--- src/rtl/vdp_cpu_bus_bridge.sv ---
// Host-to-VDP bus bridge: filters async host strobes, queues writes in a FIFO and
// sequences the VDP REQ/ACK handshake, servicing reads in order behind queued writes.
module vdp_cpu_bus_bridge #(
  parameter int unsigned ADDR_W      = 2,
  parameter int unsigned SYNC_STAGES = 2,
  parameter int unsigned DEBOUNCE    = 2,
  parameter int unsigned FIFO_DEPTH  = 4,
  parameter int unsigned BIT_REVERSE = 1
) (
  input  logic                          clk_w,
  input  logic                          rst_n_w,
  input  logic                          csr_n,
  input  logic                          csw_n,
  input  logic [ADDR_W-1:0]             mode,
  input  logic [7:0]                    cd_in,
  output logic                          vdp_req,
  output logic                          vdp_wrt,
  output logic [15:0]                   vdp_adr,
  output logic [7:0]                    vdp_dbo,
  input  logic                          vdp_ack,
  input  logic [7:0]                    vdp_dbi,
  output logic [7:0]                    rd_data,
  output logic                          rd_valid,
  output logic                          cpu_ready,
  output logic [$clog2(FIFO_DEPTH):0]   fifo_level,
  output logic                          overflow,
  input  logic                          clr_overflow
);

  localparam int unsigned PTR_W = $clog2(FIFO_DEPTH);
  localparam int unsigned LVL_W = PTR_W + 1;
  localparam int unsigned CNT_W = (DEBOUNCE > 1) ? $clog2(DEBOUNCE) : 1;
  localparam int unsigned ENT_W = ADDR_W + 8;

  typedef enum logic [1:0] {ST_IDLE, ST_ISSUE, ST_WAIT} state_t;

  // Strobe index 0 = csr_n, 1 = csw_n
  logic [1:0]                  raw_c;
  logic [1:0][SYNC_STAGES-1:0] sync_q;
  logic [1:0][CNT_W-1:0]       cnt_q, cnt_d;
  logic [1:0]                  filt_q, filt_d;

  logic [ADDR_W-1:0] mode_q;
  logic [7:0]        cd_q, wr_data_c;

  logic [ENT_W-1:0]  mem_q [FIFO_DEPTH];
  logic [PTR_W-1:0]  wr_ptr_q, rd_ptr_q;
  logic [ENT_W-1:0]  head_c;
  logic              full_c, empty_c, push_c, pop_c;

  logic              wr_ev_c, rd_ev_c, csr_rise_c, rd_accept_c, rd_done_c;
  logic              rd_pending_q;
  logic [ADDR_W-1:0] rd_port_q;

  state_t            state_q, state_d;
  logic              req_d, wrt_d;
  logic [15:0]       adr_d;
  logic [7:0]        dbo_d;

  assign raw_c = {csw_n, csr_n};

  // Synchroniser chains and debounce state
  always_ff @(posedge clk_w or negedge rst_n_w) begin
    if (!rst_n_w) begin
      sync_q <= '1;
      filt_q <= '1;
      cnt_q  <= '0;
    end else begin
      for (int i = 0; i < 2; i++) begin
        sync_q[i] <= {sync_q[i][SYNC_STAGES-2:0], raw_c[i]};
      end
      filt_q <= filt_d;
      cnt_q  <= cnt_d;
    end
  end

  // Filtered strobe flips after DEBOUNCE consecutive differing synchronised samples
  always_comb begin
    filt_d = filt_q;
    cnt_d  = '0;
    for (int i = 0; i < 2; i++) begin
      if (sync_q[i][SYNC_STAGES-1] != filt_q[i]) begin
        if (cnt_q[i] == CNT_W'(DEBOUNCE - 1)) begin
          filt_d[i] = sync_q[i][SYNC_STAGES-1];
        end else begin
          cnt_d[i] = cnt_q[i] + CNT_W'(1);
        end
      end
    end
  end

  // Events fire on the edge where the filtered strobe falls, so the push lands in that same cycle
  assign rd_ev_c     = filt_q[0] & ~filt_d[0] & filt_d[1];
  assign wr_ev_c     = filt_q[1] & ~filt_d[1] & filt_d[0];
  assign csr_rise_c  = ~filt_q[0] & filt_d[0];
  assign rd_accept_c = rd_ev_c & ~rd_pending_q;

  always_ff @(posedge clk_w or negedge rst_n_w) begin
    if (!rst_n_w) begin
      mode_q <= '0;
      cd_q   <= '0;
    end else begin
      mode_q <= mode;
      cd_q   <= cd_in;
    end
  end

  always_comb begin
    wr_data_c = cd_q;
    if (BIT_REVERSE != 0) begin
      for (int i = 0; i < 8; i++) begin
        wr_data_c[i] = cd_q[7-i];
      end
    end
  end

  assign full_c  = (fifo_level == LVL_W'(FIFO_DEPTH));
  assign empty_c = (fifo_level == '0);
  assign push_c  = wr_ev_c & ~full_c;
  assign head_c  = mem_q[rd_ptr_q];

  always_ff @(posedge clk_w) begin
    if (push_c) begin
      mem_q[wr_ptr_q] <= {mode_q, wr_data_c};
    end
  end

  // Pointers wrap naturally since FIFO_DEPTH is a power of two
  always_ff @(posedge clk_w or negedge rst_n_w) begin
    if (!rst_n_w) begin
      wr_ptr_q   <= '0;
      rd_ptr_q   <= '0;
      fifo_level <= '0;
      overflow   <= 1'b0;
    end else begin
      wr_ptr_q <= wr_ptr_q + PTR_W'(push_c);
      rd_ptr_q <= rd_ptr_q + PTR_W'(pop_c);
      case ({push_c, pop_c})
        2'b10:   fifo_level <= fifo_level + LVL_W'(1);
        2'b01:   fifo_level <= fifo_level - LVL_W'(1);
        default: fifo_level <= fifo_level;
      endcase
      if (wr_ev_c && full_c) begin
        overflow <= 1'b1;
      end else if (clr_overflow) begin
        overflow <= 1'b0;
      end
    end
  end

  // Host read bookkeeping; a read issued to the VDP always completes
  always_ff @(posedge clk_w or negedge rst_n_w) begin
    if (!rst_n_w) begin
      rd_pending_q <= 1'b0;
      rd_port_q    <= '0;
      cpu_ready    <= 1'b1;
      rd_valid     <= 1'b0;
      rd_data      <= '0;
    end else begin
      if (rd_accept_c) begin
        rd_pending_q <= 1'b1;
        rd_port_q    <= mode_q;
        cpu_ready    <= 1'b0;
      end else if (rd_done_c) begin
        rd_pending_q <= 1'b0;
        cpu_ready    <= 1'b1;
      end
      if (rd_done_c) begin
        rd_data <= vdp_dbi;
      end
      if (rd_done_c && !filt_d[0]) begin
        rd_valid <= 1'b1;
      end else if (csr_rise_c || rd_accept_c) begin
        rd_valid <= 1'b0;
      end
    end
  end

  always_ff @(posedge clk_w or negedge rst_n_w) begin
    if (!rst_n_w) begin
      state_q <= ST_IDLE;
      vdp_req <= 1'b0;
      vdp_wrt <= 1'b0;
      vdp_adr <= '0;
      vdp_dbo <= '0;
    end else begin
      state_q <= state_d;
      vdp_req <= req_d;
      vdp_wrt <= wrt_d;
      vdp_adr <= adr_d;
      vdp_dbo <= dbo_d;
    end
  end

  // Queued writes take priority over the pending read
  always_comb begin
    state_d   = state_q;
    req_d     = vdp_req;
    wrt_d     = vdp_wrt;
    adr_d     = vdp_adr;
    dbo_d     = vdp_dbo;
    pop_c     = 1'b0;
    rd_done_c = 1'b0;
    case (state_q)
      ST_IDLE: begin
        req_d = 1'b0;
        if (!empty_c) begin
          state_d = ST_ISSUE;
          wrt_d   = 1'b1;
          adr_d   = 16'(head_c[ENT_W-1:8]);
          dbo_d   = head_c[7:0];
        end else if (rd_pending_q) begin
          state_d = ST_ISSUE;
          wrt_d   = 1'b0;
          adr_d   = 16'(rd_port_q);
        end
      end
      ST_ISSUE: begin
        req_d   = 1'b1;
        state_d = ST_WAIT;
      end
      ST_WAIT: begin
        if (vdp_ack) begin
          req_d     = 1'b0;
          state_d   = ST_IDLE;
          pop_c     = vdp_wrt;
          rd_done_c = ~vdp_wrt;
        end
      end
      default: state_d = ST_IDLE;
    endcase
  end

endmodule
--- config.mk ---
export PLATFORM = asap7
export DESIGN_NAME = vdp_cpu_bus_bridge
export DESIGN_NICKNAME = d
export VERILOG_FILES = /design/src/rtl/vdp_cpu_bus_bridge.sv
export SDC_FILE = /design/constraint.sdc
export NUM_CORES = 1
export LEC_CHECK = 0
export BUFFER_PORTS_ARGS = -buffer_cell BUFx2_ASAP7_75t_R
export CAP_MARGIN = 20
export CORE_MARGIN = 2.5
export CORE_UTILIZATION = 30
export CORNER = BC
export CTS_CLUSTER_DIAMETER = 5
export DETAILED_ROUTE_END_ITERATION = 6
export PLACE_DENSITY = 0.59
export RECOVER_POWER = 25
export SYNTH_ARGS = -nofsm -noshare
export SYNTH_HDL_FRONTEND = slang
export SYNTH_SLANG_ARGS = --single-unit
--- constraint.sdc ---
# times in ps, capacitances in fF
create_clock -name clk_w -period 185 [get_ports clk_w]
set_input_delay 37 -clock clk_w [delete_from_list [all_inputs] [get_ports clk_w]]
set_output_delay 37 -clock clk_w [all_outputs]
set_load 3 [all_outputs]
==> impl_metrics.csv, run 1 <==
group,metric,value,unit
layout,synthToLayoutAreaGrowth,22.0,%
synth,syn_area,61.1,µm²
layout,num_antenna_cells,0,
clocking,cts_setup_buffers,0,
synth,synthAdderAreaFrac,0,%
layout,fin_nets,586,
detailed_routing,viasPerCell,5.71,
die,core,199,µm²
timing,setup_tns,0,ps
timing,period_share,98.7,%
worst_setup_path,crit_type,"flip-flop to flip-flop",
timing,worstMarginPinSlew,82.3,ps
synth,ys.flop_type,"DFFASRHQNx1",
grt,grtUsagem3,7.56,%
timing,final-hold-violation-count,0,
die,io_pins,64,
synth,yosys.area.top_type,"DFFASRHQNx1",
timing,fin_skew,3.52,ps
pwr,power_density,48800,nW/µm²
grt,grt_pass1_wl,1820,µm
clocking,clock-root-buffer,"BUFx4",
synth,syn_area_per_cell,0.149,µm²
worst_setup_path,cp_data_required_time,223,ps
detailed_routing,routed_wl,1150,µm
place,hpwl,902,µm
timing,slew_violations,0,
synth,synth_cells,410,
clocking,clock_latency,49,ps
die,start_util,30.7,%
layout,layout-drive-gt1-share,39.9,%
layout,layout.cells.non_filler,671,
clocking,clockBufferDepth,2,
detailed_routing,ant_nets,0,
synth,yosys.area_share.simple,19.4,%
worst_setup_path,endpoint_kind,"flip-flop",
place,dpl_worst_slack,2.01,ps
die,fp.dieArea,372,µm²
timing,setup_slack,2.43,ps
detailed_routing,drc,0,
worst_setup_path,worstPathMaxFanout,11,
timing,period_needed,183,ps
synth,synth_compound_area_share,18.0,%
pwr,ir_drop,7.68,mV
timing,setup_viol,0,
synth,yosysTopAreaCellShare,32.9,%
detailed_routing,drt_iter0_drc,109,
timing,relSlewSlack,74.3,%
job,drv_cap,0,
die,die_w,19.3,µm
grt,gr-total-overflow,0,
synth,synth.yosys.warnings,1,
synth,synthArstFlopShare,57.0,%
grt,gr-usage-m4,0.866,%
grt,grt_usage,3.80,%
timing,max_freq,5.48,GHz
synth,synthDistinctLibCells,33,
detailed_routing,vias,3834,
detailed_routing,first_pass_iters,3,
timing,rsz0062_at_grt,"yes",
place,finalWeightedCongestion,0.522,
clocking,cts.clk_slew.worst_paths,20,ps
worst_setup_path,worstPathArrival,221,ps
run_status,outcome,"finished clean",
min_path,hp-class,"primary input to asynchronous set/reset pin",
die,row_count,52,
clocking,cts_tree,"built",
synth,synth-xor-area-share,2.10,%
place,dp.cells,621,
synth,ys_seq_area_share,51.9,%
place,port_buffers,49,
grt,grt-busiest-layer,"M2",
synth,ys_top_cells_by_area,"DFFASRHQNx1 (33%), DFFHQNx1 (19%), AOI21x1 (7.1%), AND2x2 (4.3%), INVx1 (4.1%)",
synth,ys_ff_latch,93,
grt,grt_max_degree,30,
grt,grt_pass1_vias,3590,
synth,synth_comb_area_leader,"simple AND/OR/NAND/NOR gates",
grt,m2_usage,8.25,%
pwr,power.total,3.64,mW
worst_setup_path,worstRegToRegCells,6,
clocking,cts_made_buffers,9,
worst_setup_path,cp-start-kind,"flip-flop",
clocking,ctsHtreeMaxLevel,3,
die,die_h,19.3,µm
clocking,cts_sinks,93,
pwr,p_leak,40.1,nW
detailed_routing,avgRoutedWirePerCell,1.71,µm
==> cells by family (layout without fill, tap and decap cells) <==
kind of cell / Yosys count / count (layout)
AO/OA/AOI/OAI: 100 / 100
XOR/XNOR: 8 / 8
flip-flops: 93 / 93
buffers and inverters: 90 / 182
AND/OR/NAND/NOR: 117 / 117
other: 2 / 67
==> final cells by class <==
class                           instances  area, µm²
Fill cell                             938        125
Multi-Input combinational cell        225       24.1
Inverter                               58       2.54
Clock buffer                           14       1.57
Clock inverter                          2      0.175
Tie cell                               67       2.93
Tap cell                              104       3.03
Timing Repair Buffer                  108       8.44
Sequential cell                        93       31.8
==> power breakdown <==
part	internal, mW	leakage, nW	switching [mW]
sequential	1.25	11.7	0.214
clock	0.206	1.35	0.257
combinational	0.925	27.0	0.789
==> registers in the layout, indices dropped and copies added (netlist names) <==
| register | count |
|---|---|
| mem_q | 40 |
| cd_q | 8 |
| rd_data | 8 |
| vdp_dbo | 8 |
| sync_q | 4 |
| fifo_level | 3 |
| cnt_q | 2 |
| filt_q | 2 |
| mode_q | 2 |
| rd_port_q | 2 |
| rd_ptr_q | 2 |
| state_q | 2 |
| vdp_adr | 2 |
| wr_ptr_q | 2 |
| cpu_ready | 1 |
| overflow | 1 |
| rd_pending_q | 1 |
| rd_valid | 1 |
| vdp_req | 1 |
| vdp_wrt | 1 |
==> critical path, stage by stage (launching register included) <==
cell and delay (ps):
DFFASRHQNx1 48, AND2x2 19, AO21x2 23, OR5x1 35
BUFx6f 18, AND2x4 17, AOI21x1 8
==> what timing repair did <==
item	4_1_cts	5_1_grt
hold buffers	33	1
hold endpoints to repair	30	1
resized for setup	0	4
endpoints found under the setup margin	0	35
==> layout by cell type (no fill, tap or decap), types with 2 or more instances in the layout <==
cell type	n
BUFx2	84
INVx1	58
DFFASRHQNx1	53
TIEHIx1	53
DFFHQNx1	40
AOI21x1	37
AND2x2	30
NAND2x1	27
BUFx3	21
AO21x1	18
OA211x2	18
AND2x4	17
OA21x2	16
TIELOx1	14
NOR2x1	10
OR3x1	10
BUFx4	9
XNOR2x2	6
OAI21x1	5
OR5x1	4
OR2x2	4
BUFx4f	4
AND4x1	3
NOR2x2	3
AND3x1	3
BUFx6f	3
OR3x2	2
OR4x2	2
XOR2x2	2
AO32x1	2
OAI22x1	2
==> synth_stat cells, types with 4 or more instances <==
master / n
OA21x2: 16
OAI21x1: 5
AO21x1: 18
DFFHQNx1: 40
OA211x2: 18
XNOR2x2: 6
DFFASRHQNx1: 53
OR2x2: 4
AND2x4: 17
NOR2x1: 10
AOI21x1: 37
NAND2x1: 27
BUFx2: 27
OR5x1: 4
BUFx6f: 4
OR3x1: 10
INVx1: 58
AND2x2: 30
==> stage by stage <==
step / hold slack, ps / util, % / area, µm²
2_1_floorplan: 11.2 / - / 64.0
3_3_place_gp: 31.9 / 35.3 / 70.4
3_5_place_dp: 32.5 / 35.3 / 70.4
4_1_cts: 0.423 / 37.4 / 74.5
5_1_grt: 1.00 / 37.4 / 74.6
6_report: 2.20 / 37.4 / 74.6
==> worst paths after layout <==
path                       slack (ps)                     to                 from
max                                 2  mem_q[2][7]$_DFFE_PP_   cnt_q[0]$_DFF_PN0_
min in group clk_w                  6    vdp_req$_DFFE_PN0P_              vdp_ack
min                                 2   overflow$_DFFE_PN0P_              rst_n_w
min reg2reg                        31    sync_q[3]$_DFF_PN1_  sync_q[2]$_DFF_PN1_
max reg2reg                         2  mem_q[2][7]$_DFFE_PP_   cnt_q[0]$_DFF_PN0_
max in group asynchronous          96    filt_q[0]$_DFF_PN1_              rst_n_w
==> routing by layer <==
metal / wire (µm) / vias up / part of all wire (%)
M7: 0 / - / 0
M6: 0 / 0 / 0
M5: 68 / 0 / 5.9
M4: 61 / 57 / 5.3
M3: 560 / 137 / 49
M2: 459 / 2098 / 40
M1: - / 1542 / -
No activity file was read; power rests on OpenSTA's default activity.
==> run 2: changes to the inputs <==
--- a/config.mk
+++ b/config.mk
@@ -5,14 +5,15 @@
 export SDC_FILE = /design/constraint.sdc
 export NUM_CORES = 1
 export LEC_CHECK = 0
-export BUFFER_PORTS_ARGS = -buffer_cell BUFx2_ASAP7_75t_R
 export CAP_MARGIN = 20
-export CORE_MARGIN = 2.5
+export CORE_MARGIN = 0.5
 export CORE_UTILIZATION = 30
 export CORNER = BC
+export CTS_BUF_LIST = BUFx8_ASAP7_75t_R
 export CTS_CLUSTER_DIAMETER = 5
 export DETAILED_ROUTE_END_ITERATION = 6
-export PLACE_DENSITY = 0.59
+export DONT_BUFFER_PORTS = 1
+export PLACE_DENSITY = 0.56
 export RECOVER_POWER = 25
 export SYNTH_ARGS = -nofsm -noshare
 export SYNTH_HDL_FRONTEND = slang
==> run 2 against run 1 <==
  * Critical path depth unchanged
  * Register-to-register slack about the same
  * Sequential power about the same
  * Die area decreased by 37%
  * Clock skew decreased by 0.77 ps
  * Largest cell class unchanged
  * Final area decreased by 4.0%
  * Setup slack got worse by 0.82 ps
  * Sequential share of layout area increased by 1.8 points
==> impl_metrics.csv, run 2 (synthesis results as in run 1) <==
group,metric,value,unit
clocking,ctsHtreeMaxLevel,3,
clocking,cts_sinks,93,
place,hpwl,740,µm
detailed_routing,viasPerCell,5.95,
detailed_routing,avgRoutedWirePerCell,1.66,µm
detailed_routing,ant_nets,0,
grt,grt_usage,5.68,%
layout,synthToLayoutAreaGrowth,17.1,%
grt,grt_pass1_vias,3419,
place,finalWeightedCongestion,0.522,
layout,num_antenna_cells,0,
clocking,cts_resized,0,
timing,relSlewSlack,38.7,%
worst_setup_path,path_buf_inv,2,
worst_setup_path,worstPathArrival,214,ps
worst_setup_path,slowest_delay,45,ps
worst_setup_path,cp_data_required_time,216,ps
layout,fin_util,35.9,%
layout,final_common_cell,"INVx1",
worst_setup_path,crit_type,"flip-flop to flip-flop",
timing,rsz0062_at_grt,"yes",
pwr,power_density,50300,nW/µm²
run_status,outcome,"finished clean",
place,dpl_worst_slack,0.806,ps
grt,grt_max_degree,54,
detailed_routing,drc,0,
timing,period_share,99.1,%
die,io_pins,64,
layout,layout-drive-gt1-share,33.7,%
place,port_buffers,0,
die,die_w,15.3,µm
layout,fin_nets,539,
clocking,cts_made_buffers,9,
clocking,cts_tree,"built",
layout,fillers,922,
timing,max_freq,5.45,GHz
clocking,cts.clk_slew.worst_paths,15,ps
layout,mostFrequentLayoutCells,"INVx1 (61), DFFASRHQNx1 (53), TIEHIx1 (53), DFFHQNx1 (40), AOI21x1 (37)",
detailed_routing,vias,3710,
worst_setup_path,crit_chain,"INVx1, OR3x2, OR5x1, BUFx6f, AND2x2, AOI21x1",
grt,gr-total-overflow,0,
place,placed_cell_area,66.6,µm²
layout,largest_reg_flops,40,
clocking,clock_latency,42,ps
detailed_routing,drt_iter0_drc,69,
die,die_h,15.3,µm
layout,top_register,"mem_q",
layout,final_area,71.6,µm²
pwr,ir_drop,8.52,mV
timing,fin_skew,2.75,ps
worst_setup_path,cp-start-kind,"flip-flop",
job,drv_cap,0,
die,row_count,52,
clocking,clock-root-buffer,"BUFx8",
die,core,199,µm²
clocking,clockBufferDepth,2,
pwr,p_leak,38.6,nW
die,start_util,30.7,%
timing,setup_slack,1.61,ps
timing,period_needed,183,ps
detailed_routing,routed_wl,1040,µm
worst_setup_path,cp_top_family,"simple AND/OR/NAND/NOR gates",
timing,final-hold-violation-count,0,
worst_setup_path,endpoint_kind,"flip-flop",
grt,grt_pass1_wl,1640,µm
timing,setup_tns,0,ps
timing,setup_viol,0,
min_path,hp-class,"primary input to flip-flop",
timing,slew_violations,0,
timing,worstMarginPinSlew,196,ps
worst_setup_path,worstPathMaxFanout,11,
die,fp.dieArea,233,µm²
detailed_routing,first_pass_iters,4,
worst_setup_path,critPathSlowestCell,"DFFASRHQNx1",
[run 2: cell count changes in the layout (fill, tap and decap cells not counted), sizes merged]
cell	delta
INV	+4
BUF	-51
[run 2: area by class of cell]
| cell class | instances | area, µm² | area share (%) |
|---|---|---|---|
| tie | 67 | 2.93 | 4.09 |
| sequential | 93 | 31.8 | 44.3 |
| tap | 104 | 3.03 | 4.23 |
| inverter | 58 | 2.54 | 3.54 |
| timing repair buffer | 61 | 5.12 | 7.15 |
| clock buffer | 10 | 1.75 | 2.44 |
| multi-input combinational | 225 | 24.1 | 33.7 |
| clock inverter | 6 | 0.379 | 0.529 |
[run 2: repair_timing]
item	in CTS	in global routing
hold buffers	35	0
endpoints found under the hold margin	76	0
setup buffers	0	3
setup endpoints to repair	0	30
[run 2: worst paths after layout]
kind | depth (start not counted) | endpoint | slack, ps | from
min | 2 | cd_q[4]$_DFF_PN0_ | 5 | cd_in[4]
min reg2reg | 1 | sync_q[3]$_DFF_PN1_ | 31 | sync_q[2]$_DFF_PN1_
min in group asynchronous | 1 | cd_q[5]$_DFF_PN0_ | 27 | rst_n_w
max in group asynchronous | 1 | cpu_ready$_DFFE_PN1P_ | 76 | rst_n_w
max reg2reg | 6 | mem_q[2][0]$_DFFE_PP_ | 2 | sync_q[3]$_DFF_PN1_
max | 6 | mem_q[2][0]$_DFFE_PP_ | 2 | sync_q[3]$_DFF_PN1_
[run 2: power by group]
group          internal [mW]  leakage (nW)  switching (mW)
combinational          0.848          25.1           0.763
clock                  0.257          1.75           0.264
sequential              1.26          11.7           0.215
total                   2.36          38.6            1.24
[run 2: metal layers]
layer / track usage [%] / routed length, µm / vias to the layer above
M1: - / - / 1448
M2: 12.9 / 426 / 2064
M5: 2.68 / 49 / 0
M6: 0 / 0 / 0
M3: 11.2 / 506 / 144
M4: 1.03 / 55 / 54
M7: 0 / 0 / -
[run 2: worst register-to-register path: stages (launching register included)]
cell	delay [ps]
DFFASRHQNx1	45
INVx1	10
OR3x2	32
OR5x1	37
BUFx6f	19
AND2x2	21
AOI21x1	8
[run 2: per-stage QoR]
step | total power, mW | cells | hold WS, ps
2_1_floorplan | 2.90 | 475 | 11.2
3_3_place_gp | 3.05 | 570 | 21.2
3_5_place_dp | 3.07 | 570 | 21.2
4_1_cts | 3.61 | 621 | 3.17
5_1_grt | 3.73 | 624 | 3.21
6_report | 3.60 | 624 | 4.82
==> run 3: changes to the inputs <==
--- a/config.mk
+++ b/config.mk
@@ -7,13 +7,13 @@
 export LEC_CHECK = 0
 export CAP_MARGIN = 20
 export CORE_MARGIN = 0.5
-export CORE_UTILIZATION = 30
+export CORE_UTILIZATION = 58
 export CORNER = BC
 export CTS_BUF_LIST = BUFx8_ASAP7_75t_R
 export CTS_CLUSTER_DIAMETER = 5
 export DETAILED_ROUTE_END_ITERATION = 6
 export DONT_BUFFER_PORTS = 1
-export PLACE_DENSITY = 0.56
+export PLACE_DENSITY = 0.87
 export RECOVER_POWER = 25
 export SYNTH_ARGS = -nofsm -noshare
 export SYNTH_HDL_FRONTEND = slang
==> run 3 against run 2 <==
  * The flow now finishes with violations (setup timing)
  * Setup slack worse by 2.6 ps
  * Non-clock buffer count is 5 lower
  * Final cell count fell by 5.6%
  * Die area down 46%
  * Critical endpoint is now mem_q[3][1]$_DFFE_PP_
  * Largest power group unchanged
==> impl_metrics.csv, run 3 (synthesis results as in run 1) <==
group,metric,value,unit
run_status,outcome,"finished, violations left",
run_status,violations,"setup timing",
layout,final_common_cell,"INVx1",
detailed_routing,ant_nets,0,
place,finalWeightedCongestion,0.539,
die,io_pins,64,
detailed_routing,routed_wl,977,µm
worst_setup_path,cp_data_required_time,216,ps
pwr,p_leak,38.2,nW
detailed_routing,drt_iter0_drc,80,
detailed_routing,route.m4.wl,94,µm
clocking,cts_sinks,93,
clocking,cts_setup_buffers,0,
clocking,cts.clk_slew.worst_paths,15,ps
grt,grt_max_degree,54,
place,hpwl,690,µm
detailed_routing,wirelength_m2,338,µm
pwr,ir_drop,18.2,mV
layout,final_area,70.4,µm²
min_path,hp-class,"primary input to flip-flop",
detailed_routing,viasPerCell,6.45,
detailed_routing,drc,0,
timing,rsz0062_at_grt,"yes",
timing,setup_slack,-0.962,ps
job,drv_cap,0,
die,die_h,11.3,µm
layout,mostFrequentLayoutCells,"INVx1 (59), DFFASRHQNx1 (53), TIEHIx1 (53), DFFHQNx1 (40), AOI21x1 (37)",
timing,setup_tns,-2.27,ps
detailed_routing,vias,3801,
timing,fin_skew,3.01,ps
timing,slew_violations,0,
grt,grt_pass1_vias,3528,
layout,layout-drive-gt1-share,33.6,%
timing,relSlewSlack,40.3,%
worst_setup_path,crit_type,"flip-flop to flip-flop",
layout,num_antenna_cells,0,
worst_setup_path,worstPathMaxFanout,11,
timing,worstMarginPinSlew,191,ps
die,start_util,60.0,%
die,die_w,11.3,µm
grt,grt_pass1_wl,1590,µm
grt,grt_usage,10.1,%
timing,final-hold-violation-count,0,
place,placed_cell_area,65.5,µm²
die,fp.dieArea,127,µm²
clocking,clock-root-buffer,"BUFx8",
timing,period_share,101,%
timing,whs,4.55,ps
layout,synthToLayoutAreaGrowth,15.2,%
detailed_routing,wl_m3,507,µm
layout,top_register,"mem_q",
layout,fin_nets,534,
timing,max_freq,5.38,GHz
timing,setup_viol,3,
worst_setup_path,worstPathArrival,217,ps
grt,gr-total-overflow,0,
place,port_buffers,0,
timing,period_needed,186,ps
die,core,102,µm²
clocking,cts_made_buffers,9,
place,dpl_worst_slack,0.618,ps
clocking,ctsHtreeMaxLevel,3,
layout,largest_reg_flops,40,
clocking,clock_latency,42,ps
worst_setup_path,cp-start-kind,"flip-flop",
detailed_routing,avgRoutedWirePerCell,1.66,µm
clocking,cts_tree,"built",
pwr,power_density,51200,nW/µm²
layout,fillers,473,
clocking,clockBufferDepth,2,
worst_setup_path,endpoint_kind,"flip-flop",
detailed_routing,first_pass_iters,2,
die,row_count,37,
## run 3: changes by cell type in the layout (fill, tap and decap cells not counted), moves of 2 or more
cell and delta:
INVx1 -2, BUFx6f -2, AND2x2 -2, AND2x4 +2, BUFx3 -3
## run 3: final cells by class
type / count / area (µm²) / area share (%)
clock buffers: 10 / 1.75 / 2.48
well taps: 74 / 2.16 / 3.06
inverters: 58 / 2.54 / 3.60
multi-input cells: 225 / 24.2 / 34.4
tie cells: 67 / 2.93 / 4.16
flip-flops and latches: 93 / 31.8 / 45.1
clock inverters: 6 / 0.481 / 0.683
repair buffers: 56 / 4.56 / 6.48
## run 3: worst paths after layout
kind / start / to / slack [ps] / cells past startpoint
max: cnt_q[0]$_DFF_PN0_ / mem_q[3][1]$_DFFE_PP_ / -1 / 6
min: cd_in[4] / cd_q[4]$_DFF_PN0_ / 5 / 2
max reg2reg: cnt_q[0]$_DFF_PN0_ / mem_q[3][1]$_DFFE_PP_ / -1 / 6
min reg2reg: sync_q[2]$_DFF_PN1_ / sync_q[3]$_DFF_PN1_ / 31 / 1
max in group asynchronous: rst_n_w / cpu_ready$_DFFE_PN1P_ / 82 / 1
min in group asynchronous: rst_n_w / overflow$_DFFE_PN0P_ / 32 / 1
## run 3: critical path, cell delays in order (launching register included)
cell and delay, ps:
DFFASRHQNx1 48, AND2x2 19, AO21x2 24, OR5x1 36, BUFx6f 20, AND2x4 17, AOI21x1 8
## run 3: report_power, final
group          internal [mW]  switching, mW
Sequential              1.25          0.223
Combinational          0.835          0.758
Clock                  0.263          0.275
Total                   2.35           1.26
## run 3: timing repair
action	CTS	global route
resized for setup	0	3
hold buffers	35	0
hold endpoints to repair	76	0
endpoints found under the setup margin	0	34
## run 3: routing by layer
| metal | track usage (%) | up-vias | share of wire [%] |
|---|---|---|---|
| M7 | 0 | - | 0 |
| M6 | 0 | 0 | 0 |
| M5 | 4.31 | 0 | 3.8 |
| M4 | 1.78 | 52 | 9.6 |
| M3 | 20.5 | 230 | 52 |
| M2 | 23.0 | 2081 | 35 |
| M1 | - | 1438 | - |
## run 3: through the flow
step	power, mW	util [%]	instances
final	3.61	69.1	589
after global routing	3.72	69.1	589
after CTS	3.61	68.9	589
after detailed placement	3.06	64.3	538
after global placement	3.02	64.3	538
after floorplan	2.90	-	475
